==> src/rtl/pc_sequencer.sv <==
// pc_sequencer: program counter and run control for a single-cycle core.
// Owns the PC that addresses the instruction ROM, applies the decoder's
// halt/branch controls each cycle, sequences start/halt/done, and counts
// retired instructions with a saturating counter.
module pc_sequencer #(
    parameter int            IW         = 16,
    parameter logic [IW-1:0] START_ADDR = '0,
    parameter int            CW         = 16
) (
    input  logic          clk,
    input  logic          reset,
    input  logic          start,
    input  logic          halt_i,
    input  logic          branch_i,
    input  logic          branch_type_i,
    input  logic          zero_i,
    input  logic [7:0]    target_i,
    output logic [IW-1:0] pc_o,
    output logic          run_o,
    output logic          done,
    output logic [CW-1:0] icount_o
);

    typedef enum logic [1:0] {
        ST_IDLE   = 2'b00,
        ST_RUN    = 2'b01,
        ST_HALTED = 2'b10,
        ST_BAD    = 2'b11
    } state_t;

    state_t        state_q, state_d;
    logic [IW-1:0] pc_q, pc_d;
    logic [CW-1:0] icount_q, icount_d;

    // Retired-instruction count sticks at all-ones instead of wrapping.
    function automatic logic [CW-1:0] sat_inc(input logic [CW-1:0] v);
        return (&v) ? v : v + {{(CW-1){1'b0}}, 1'b1};
    endfunction

    // PC-relative target: offset is a signed byte, wrap is silent.
    function automatic logic [IW-1:0] rel_target(input logic [IW-1:0] pc,
                                                 input logic [7:0]    off);
        logic signed [IW-1:0] off_sx;
        off_sx = {{(IW-8){off[7]}}, off};
        return pc + $unsigned(off_sx);
    endfunction

    // Next PC for a retiring, non-halting instruction: absolute jump beats
    // a taken relative branch, which beats fall-through.
    function automatic logic [IW-1:0] next_pc(input logic [IW-1:0] pc,
                                              input logic          br,
                                              input logic          br_abs,
                                              input logic          zero,
                                              input logic [7:0]    tgt);
        if (br && br_abs) begin
            return {{(IW-8){1'b0}}, tgt};
        end else if (br && zero) begin
            return rel_target(pc, tgt);
        end else begin
            return pc + {{(IW-1){1'b0}}, 1'b1};
        end
    endfunction

    // State, PC and counter registers; reset returns everything to the
    // pre-start condition regardless of the current state.
    always_ff @(posedge clk) begin
        if (reset) begin
            state_q  <= ST_IDLE;
            pc_q     <= START_ADDR;
            icount_q <= '0;
        end else begin
            state_q  <= state_d;
            pc_q     <= pc_d;
            icount_q <= icount_d;
        end
    end

    // Next-state and next-datapath logic; one instruction retires per RUN cycle.
    always_comb begin
        state_d  = state_q;
        pc_d     = pc_q;
        icount_d = icount_q;
        case (state_q)
            ST_IDLE, ST_HALTED: begin
                // Decoder controls are meaningless outside RUN; only start matters.
                if (start) begin
                    state_d  = ST_RUN;
                    pc_d     = START_ADDR;
                    icount_d = '0;
                end
            end
            ST_RUN: begin
                // The halt instruction itself retires and is counted; any
                // branch raised alongside it is dropped.
                icount_d = sat_inc(icount_q);
                if (halt_i) begin
                    state_d = ST_HALTED;
                end else begin
                    pc_d = next_pc(pc_q, branch_i, branch_type_i, zero_i, target_i);
                end
            end
            default: begin
                state_d = ST_IDLE;
            end
        endcase
    end

    // Status outputs decoded straight from the state register.
    always_comb begin
        run_o = (state_q == ST_RUN);
        done  = (state_q == ST_HALTED);
    end

    assign pc_o     = pc_q;
    assign icount_o = icount_q;

endmodule

==> config.mk <==
export PLATFORM = asap7
export DESIGN_NAME = pc_sequencer
export DESIGN_NICKNAME = d
export VERILOG_FILES = /design/src/rtl/pc_sequencer.sv
export SDC_FILE = /design/constraint.sdc
export NUM_CORES = 1
export LEC_CHECK = 0
export ABC_CLOCK_PERIOD_IN_PS = 1380
export BUFFER_PORTS_ARGS = -buffer_cell BUFx4_ASAP7_75t_R
export CORE_MARGIN = 1
export CORE_UTILIZATION = 35
export CORNER = TC
export DETAILED_ROUTE_END_ITERATION = 10
export GPL_TIMING_DRIVEN = 0
export MAX_ROUTING_LAYER = M5
export PLACE_DENSITY = 0.55
export SETUP_SLACK_MARGIN = 20.0
export SLEW_MARGIN = 5
export SYNTH_ARGS = -nofsm -noshare
export SYNTH_HDL_FRONTEND = slang
export SYNTH_SLANG_ARGS = --single-unit
==> constraint.sdc <==
# times in ps, capacitances in fF
create_clock -name clk -period 1380 [get_ports clk]
set_input_delay 207 -clock clk [delete_from_list [all_inputs] [get_ports clk]]
set_output_delay 207 -clock clk [all_outputs]
set_load 0.5 [all_outputs]
## Word level (Yosys, flattened, before mapping)

Index checks and enable logic that the tools add are counted.

| storage, ports and cells | value |
|---|---|
| bits of input ports | 15 |
| bits in registers | 34 |
| output and inout bits | 34 |
| word-level logic and storage cells | 31 |

| cells by class | value |
|---|---|
| reduce and logical (&&, ||, !) cells | 9 |
| add/subtract/negate cells | 3 |
| mux-type cells | 10 |
| equality and inequality tests | 6 |

Operators by type and width:

| kind | count |
|---|---|
| $mux W16 | 5 |
| $pmux W16 S2 | 2 |
| $add A16 B1 Y16 const B | 2 |
| $add A16 B16 Y16 | 1 |
| $reduce_and A16 Y1 | 1 |
| $ne A2 B2 Y1 const B | 4 |
| $reduce_and A3 Y1 | 2 |
| $mux W2 | 2 |
| $pmux W2 S2 | 1 |
| $eq A2 B1 Y1 const B | 1 |
| $eq A2 B2 Y1 const B | 1 |
| $logic_and A1 B1 Y1 | 2 |
| $logic_not A2 Y1 | 1 |
| $reduce_and A2 Y1 | 1 |
| $reduce_bool A2 Y1 | 1 |
| $reduce_or A2 Y1 | 1 |

## Logic depth before layout (Yosys ltp)

Gate-level depths: netlist (run 1).

| depth | value |
|---|---|
| depth after elaboration | 5 |
| gate-level depth with buffers | 13 |
| depth with buffers taken out | 10 |

## Worst setup path before layout (run 1)

No wires, ideal clock.

| timing | value |
|---|---|
| path type | in2reg |
| start point | input port branch_i |
| end point | register pc_q[12] (netlist: pc_o[12]) |
| stages | 13 |
| required time | 1362.1 ps |
| arrival time | 588.0 ps |
| library setup time | 17.9 ps |
| slack | 774.1 ps |
| path buffers | 3 |
| path through | BUFx6f > AND2x4 > BUFx3 > BUFx2 > AO21x1 > FAx1 > AND3x1 > OA31x2 > AO32x1 > AO32x1 > AO32x1 > AND5x1 > OR4x1 |

| between the ends | value |
|---|---|
| cells in the longest elaborated chain, start to end | 5 |
| elaborated cells on any way between the ends | 6 |
| those cells by class | 4 x mux; 2 x reduce/logical |

RTL lines:

| what | line | RTL |
|---|---|---|
| from (decl) | 14 | `input logic branch_i,` |
| $logic_and A1 B1 Y1 | 57 | `end else if (br && zero) begin` |
| $mux W16 | 57 |  |
| $mux W16 (*) | 55 | `if (br && br_abs) begin` |
| $mux W16 (*) | 96 | `if (halt_i) begin` |
| $pmux W16 S2 (*) | 83 | `case (state_q)` |
| to (signal assigned) | 73 | `pc_q <= pc_d;` |
| to (decl) | 32 | `logic [IW-1:0] pc_q, pc_d;` |

Mark *: on every way between the ends. The rest lies on a longest branch, timed or not. The select of a mux whose other input is x is not followed.
A chain may end at the register's enable or synchronous reset.

## Worst setup path in the final report (run 1)

| timing | value |
|---|---|
| start point | input port zero_i |
| end point | register pc_q[12] (netlist: pc_o[12]) |

| between the ends | value |
|---|---|
| cells in the longest elaborated chain, start to end | 5 |

RTL lines:

| what | line | RTL |
|---|---|---|
| from (decl) | 16 | `input logic zero_i,` |
| $logic_and A1 B1 Y1 | 57 |  |
| $mux W16 | 57 |  |
| $mux W16 | 55 |  |
| $mux W16 | 96 |  |
| $pmux W16 S2 | 83 |  |

No other way between the ends. The select of a mux whose other input is x is not followed.

==> metrics.yaml, run 1 <==
vias: 3483
clkLatencyLatePin_ps: 56
wl_per_cell_um: 1.92
fin_tns_setup_ps: 0
p_sw_share_pct: 30.3
dieHeight_um: 13.0
coreArea_um2: 118
r2r_slack_ps: 999
pwr-share-comb_pct: 24.4
utilization_pct: 42.4
syn_area_um2: 42.6
synth_area_leaders: "DFFHQNx1 23%, AO21x1 6.8%, OA21x2 5.7%"
min_path_type: "reg -> reg"
slowest_delay_ps: 44
endpoint_kind: "flop"
dieArea_um2: 170
clkPwrFrac_pct: 28.8
leakage_uw: 0.0505
drtIter0Drc: 44
synth_top_cell_by_area: "DFFHQNx1"
wl_m3_um: 461
cp_common_cell: "AO32x1"
tightest_slew_ps: 78.9
yosysMostFrequentCell: "INVx1"
timing.rr.start: "pc_o[0]$_SDFFE_PP0P_"
post_cts.repair.setup_buffers: 0
cts_hold_buf: 0
htreeDepth: 2
reg2reg_to: "pc_o[12]$_SDFFE_PP0P_"
antenna_left: 0
yosysWarnings: 1
clk_path_buf_depth: 2
min_path_cells: 2
grt_setup_unrepaired: "no"
synthCells: 381
hp-start: "icount_o[5]$_SDFFE_PP0P_"
relSlewSlack_pct: 75.3
whs_ps: 69.6
reg2regPathDepth: 9
cts.sinks: 34
slowest_stage: "AND5x1"
hold_path_end: "icount_o[5]$_SDFFE_PP0P_"
hold_viol_final: 0
p_int_uw: 45.4
drive_gt1_share_pct: 35.9
fmax_ghz: 1.68
drv_slew: 0
synth_cell_types: 38
pwr-share-seq_pct: 46.9
power_density_nw_per_um2: 1300
min_period_ps: 597
tritoncts: "built"
path_class: "in -> reg"
cp_num_buf_inv: 3
final_nets: 448
path_delay_family: "compound AO/OA/AOI/OAI gates"
cp_max_fo: 10
drcViolationCount: 0
place_congestion: 0.558
synth.top_cells.by_count: "51 x INVx1, 34 x DFFHQNx1, 33 x AO21x1"
io_pins: 49
totalWireLength_um: 983
ys.flop_type: "DFFHQNx1"
rows: 40
grt_start_max_net_pins: 11
fin_worst_skew_ps: 3.49
portBuffers: 44
hpwl_um: 765
synthArstFlopShare_pct: 0
grt_overflow: 0
synth_seq_area_share_pct: 23.3
fin_crit_sh_pct: 43.2
antenna_cells: 0
maxCapViolCount: 0
grt_pass1_vias: 3287
synth-seq-cells: 34
post_cts_resized: 0
startpoint_type: "input pin"
status: "complete, no violations"
fp.dieW_um: 13.0
gr-usage-all-layers_pct: 9.46
critPathArrivalTime_ps: 641
cts-buffers-inserted: 5
area_growth_pct: 17.6
wl_m2_um: 442
synth.avg_cell_area_um2: 0.112
syn_nets: 397
initial_core_util_pct: 36.0
grt_pass1_wl_um: 1590
dr.pass1.iters: 4
peakVddDrop_mv: 0.689
p_sw_uw: 19.8
wl_m4_um: 56
cp_data_required_time_ps: 1424
cts.reportedPaths.clkPinSlew_ps: 23
synth.top_cell.area_share_pct: 23.3
cp_cell_sequence: "BUFx4, AND2x4, BUFx3, BUFx2, AO21x1, FAx1, AND3x1, OA31x2, AO32x1, AO32x1, AO32x1, AND5x1, OR4x1"
setup_viol_count_final: 0
via_per_inst: 6.80
cts_root_buf: "BUFx4"
## routing by layer
metal	share of wire, %	track usage (%)	vias up
M3	47	14.5	151
M6	0	-	0
M7	0	-	-
M4	5.7	1.69	26
M1	-	-	1423
M5	2.2	1.67	0
M2	45	17.4	1883
## cell type report
| type | instances | area, um2 |
|---|---|---|
| repair buffers | 44 | 4.49 |
| well taps | 80 | 2.33 |
| multi-input cells | 268 | 28.3 |
| flip-flops and latches | 34 | 9.91 |
| inverters | 54 | 2.41 |
| clock buffers | 6 | 0.627 |
| plain buffers | 25 | 2.03 |
| fillers | 665 | 68.2 |
| clock inverters | 1 | 0.0729 |
## layout by cell type (no fill, tap or decap), types with 3 or more instances in the layout
cell type | Yosys | routed
INVx2 | 3 | 3
OR4x1 | 10 | 10
OA21x2 | 24 | 24
NOR2x1 | 19 | 19
AND4x1 | 3 | 3
AND3x1 | 24 | 24
BUFx4 | 0 | 49
AO21x1 | 33 | 33
NAND2x1 | 24 | 24
INVx1 | 51 | 51
AND2x2 | 17 | 17
DFFHQNx1 | 34 | 34
AO221x1 | 4 | 4
BUFx2 | 19 | 19
NOR3x1 | 3 | 3
AOI21x1 | 14 | 14
OA211x2 | 6 | 6
OA31x2 | 3 | 3
OR3x1 | 24 | 24
AO32x1 | 12 | 12
AO22x1 | 6 | 6
XNOR2x2 | 11 | 11
OR2x2 | 9 | 9
BUFx3 | 4 | 4
OR5x1 | 4 | 4
## worst max-delay path by stage
stage / cells after the start / startpoint / slack [ps] / to
after floorplan: 13 / branch_i / 774 / pc_o[12]$_SDFFE_PP0P_
after global placement: 13 / zero_i / 719 / pc_o[12]$_SDFFE_PP0P_
after detailed placement: 13 / zero_i / 723 / pc_o[12]$_SDFFE_PP0P_
after CTS: 13 / zero_i / 785 / pc_o[12]$_SDFFE_PP0P_
after global routing: 13 / zero_i / 773 / pc_o[12]$_SDFFE_PP0P_
final: 13 / zero_i / 783 / pc_o[12]$_SDFFE_PP0P_
## state kept, by name, summed over array words and instances, names as in the netlist
name	cells
state_q	2
icount_o	16
pc_o	16
## worst reg2reg max path: stages, from the launching register on
cell and delay (ps):
DFFHQNx1 57, AO21x1 32, FAx1 38, AND3x1 36, OA31x2 31, AO32x1 39, AO32x1 38, AO32x1 38
AND5x1 45, OR4x1 17
## power groups by stage
| stage | sequential, uW | clock, uW | combinational, uW |
|---|---|---|---|
| after floorplan | 31.7 | 0 | 12.1 |
| after global placement | 31.8 | 0 | 15.9 |
| after detailed placement | 31.8 | 0 | 16.0 |
| after CTS | 30.6 | 19.3 | 16.0 |
| after global routing | 30.6 | 20.2 | 16.8 |
| final | 30.6 | 18.8 | 15.9 |
## cells by family after synthesis
family,synth area share (%)
xor+xnor,5.34
compound gates,29.3
simple gates,30.9
flops,23.3
buf+inv,10.4
fa+ha+maj,0.787
## per-stage QoR
| stage | setup slack, ps | std cells | instance area [um2] | power, uW |
|---|---|---|---|---|
| floorplan | 774 | 381 | 42.6 | 43.8 |
| global placement | 719 | 505 | 49.5 | 47.7 |
| detailed placement | 723 | 505 | 49.5 | 47.8 |
| CTS | 785 | 512 | 50.2 | 65.9 |
| global route | 773 | 512 | 50.2 | 67.6 |
| finish | 783 | 512 | 50.2 | 65.2 |
No activity file was read; power rests on OpenSTA's default activity.
==> run 2, diff against run 1 <==
--- a/config.mk
+++ b/config.mk
@@ -5,7 +5,8 @@
 export SDC_FILE = /design/constraint.sdc
 export NUM_CORES = 1
 export LEC_CHECK = 0
-export ABC_CLOCK_PERIOD_IN_PS = 1380
+export ABC_AREA = 1
+export ABC_CLOCK_PERIOD_IN_PS = 570
 export BUFFER_PORTS_ARGS = -buffer_cell BUFx4_ASAP7_75t_R
 export CORE_MARGIN = 1
 export CORE_UTILIZATION = 35
==> constraint.sdc (replaced) <==
# times in ps, capacitances in fF
create_clock -name clk -period 570 [get_ports clk]
set_input_delay 85.5 -clock clk [delete_from_list [all_inputs] [get_ports clk]]
set_output_delay 85.5 -clock clk [all_outputs]
set_load 0.5 [all_outputs]
==> run 2 against run 1 <==
Total power grew to 2.7 times the previous value. Largest power group unchanged. Highest routed layer unchanged. Clock power grew to 3.8 times the previous value. Final cell count grew 2.3%. Non-clock buffer count shrank 12. Die area grew 2.4%. Core utilization grew 0.11 points. Final area grew 4.3%. First-iteration DRC count shrank 55%. Synthesized cell count grew 1.6%. Combinational power grew 110%.
==> metrics.yaml, run 2 <==
synth_area_leaders: "DFFHQNx1 23%, NAND2x1 13%, AOI21x1 13%"
drv_slew: 0
yosysMostFrequentCell: "NAND2x1"
reg2reg_to: "icount_o[14]$_SDFFE_PP0P_"
p_sw_share_pct: 27.1
place_congestion: 0.577
drive_gt1_share_pct: 30.5
min_path_cells: 3
initial_core_util_pct: 35.6
synth_comb_area_leader: "simple AND/OR/NAND/NOR gates"
wl_m2_um: 379
fin_worst_skew_ps: 3.91
hold_viol_final: 0
pwr-share-seq_pct: 40.9
synth_cell_types: 29
portBuffers: 47
fin_crit_sh_pct: 61.0
tritoncts: "built"
path_class: "reg -> reg"
synth-seq-cells: 34
ys.flop_type: "DFFHQNx1"
cp_data_required_time_ps: 621
dp_slack_ps: 170
coreArea_um2: 123
fin_tns_setup_ps: 0
peakVddDrop_mv: 1.95
grt_setup_unrepaired: "no"
wl_per_cell_um: 1.68
post_cts.repair.setup_buffers: 0
cts-buffers-inserted: 5
grt_start_max_net_pins: 12
io_pins: 49
final_common_cell: "NAND2x1"
drcViolationCount: 0
dieArea_um2: 174
hp-start: "reset"
status: "complete, no violations"
min_period_ps: 348
vias: 3151
area_growth_pct: 19.3
totalWireLength_um: 878
cts_hold_buf: 0
maxCapViolCount: 0
grt_pass1_vias: 3126
synthSimpleGateAreaFrac_pct: 31.6
grt_pass1_wl_um: 1450
r2r_slack_ps: 222
drtIter0Drc: 20
critPathArrivalTime_ps: 399
clk_path_buf_depth: 2
synthArstFlopShare_pct: 0
setup_viol_count_final: 0
synth.top_cell.area_share_pct: 22.6
cts.sinks: 34
grt_overflow: 0
worst_slack_ps: 222
antenna_cells: 0
htreeDepth: 2
synth-xor-area-share_pct: 8.41
hold_path_end: "pc_o[5]$_SDFFE_PP0P_"
synth_compound_area_share_pct: 27.5
fill_cells: 650
clkPwrFrac_pct: 40.1
pwr-share-comb_pct: 19.0
synthCells: 387
hpwl_um: 710
synthAdderAreaFrac_pct: 0.466
rows: 41
dp_cells: 516
fp.dieW_um: 13.2
layout_common_cells: "66 x NAND2x1, 62 x INVx1, 52 x BUFx4"
p_sw_uw: 48.5
relSlewSlack_pct: 77.0
gr-usage-all-layers_pct: 8.45
yosysWarnings: 1
whs_ps: 63.0
fmax_ghz: 2.87
leakage_uw: 0.0507
wl_m3_um: 429
dieHeight_um: 13.2
synth_top_cell_by_area: "DFFHQNx1"
tightest_slew_ps: 73.8
endpoint_kind: "flop"
syn_nets: 403
synth.avg_cell_area_um2: 0.113
reg2regPathDepth: 10
post_cts_resized: 0
final_nets: 457
synth_seq_area_share_pct: 22.6
cts_root_buf: "BUFx4"
dr.pass1.iters: 2
p_int_uw: 130
antenna_left: 0
cts.reportedPaths.clkPinSlew_ps: 24
startpoint_type: "flop"
cp_max_fo: 10
synth.top_cells.by_count: "66 x NAND2x1, 62 x INVx1, 49 x AOI21x1"
min_path_type: "in -> reg"
instances_no_fill: 524
wl_m4_um: 39
power_density_nw_per_um2: 3420
clkLatencyLatePin_ps: 58
via_per_inst: 6.01
syn_area_um2: 43.8
timing.rr.start: "icount_o[0]$_SDFFE_PP0P_"
run 2: cell types whose count changed after synthesis, sizes merged, moves of 10 or more:
cell,change
OAI21,+15
AND3,-19
NOR2,+13
OR3,-16
INV,+15
AO32,-11
NAND2,+43
XOR2,+20
OR4,-10
XNOR2,-11
BUF,-15
AOI21,+35
run 2: critical path, stage by stage (launching register included):
cell,delay [ps]
DFFHQNx1,72
NOR2x2,30
NAND3x2,28
NOR3x2,26
NAND3x2,31
NOR3x2,27
NAND3x1,26
OAI21x1,33
BUFx6f,36
NAND2x1,16
AOI21x1,10
run 2: worst max path at each step:
| stage | from | slack [ps] | endpoint |
|---|---|---|---|
| finish | icount_o[0]$_SDFFE_PP0P_ | 222 | icount_o[14]$_SDFFE_PP0P_ |
| global route | icount_o[0]$_SDFFE_PP0P_ | 202 | icount_o[14]$_SDFFE_PP0P_ |
| detailed placement | branch_i | 170 | pc_o[6]$_SDFFE_PP0P_ |
| floorplan | branch_i | 223 | pc_o[6]$_SDFFE_PP0P_ |
| global placement | branch_i | 171 | pc_o[6]$_SDFFE_PP0P_ |
| CTS | icount_o[0]$_SDFFE_PP0P_ | 220 | icount_o[9]$_SDFFE_PP0P_ |
run 2: through the flow:
stage | total power [uW] | util (%) | instance area (um2)
floorplan | 102 | - | 43.8
CTS | 180 | 42.5 | 52.3
finish | 179 | 42.5 | 52.3
global route | 185 | 42.5 | 52.3
global placement | 110 | 41.4 | 51.0
detailed placement | 110 | 41.4 | 51.0
run 2: final cells by class:
| cell class | count | area, um2 | share of cell area, % |
|---|---|---|---|
| multi-input cells | 274 | 29.8 | 57.0 |
| flip-flops and latches | 34 | 9.91 | 19.0 |
| repair buffers | 47 | 4.80 | 9.17 |
| inverters | 69 | 3.21 | 6.13 |
| well taps | 82 | 2.39 | 4.57 |
| clock buffers | 8 | 1.27 | 2.43 |
| plain buffers | 10 | 0.904 | 1.73 |
run 2: routing by layer:
metal / share of wire, % / GRT usage [%]
M2: 43 / 14.3
M3: 49 / 13.2
M4: 4.4 / 1.94
M5: 3.4 / 2.16
M6: 0 / -
M7: 0 / -
run 2: logic make-up (layout without fill, tap and decap cells):
kind of cell,count (synthesis),after routing
flops,34,34
xor+xnor,23,23
fa+ha+maj,1,1
simple gates,140,140
compound gates,110,110
buf+inv,79,134
run 2: power by group through the flow:
stage | Clock, uW | Sequential (uW) | Combinational (uW)
2_1_floorplan | 0 | 75.9 | 25.9
3_3_place_gp | 0 | 76.1 | 34.2
3_5_place_dp | 0 | 76.0 | 34.2
4_1_cts | 73.1 | 73.0 | 34.3
5_1_grt | 75.7 | 73.1 | 35.8
6_report | 71.7 | 73.0 | 33.9
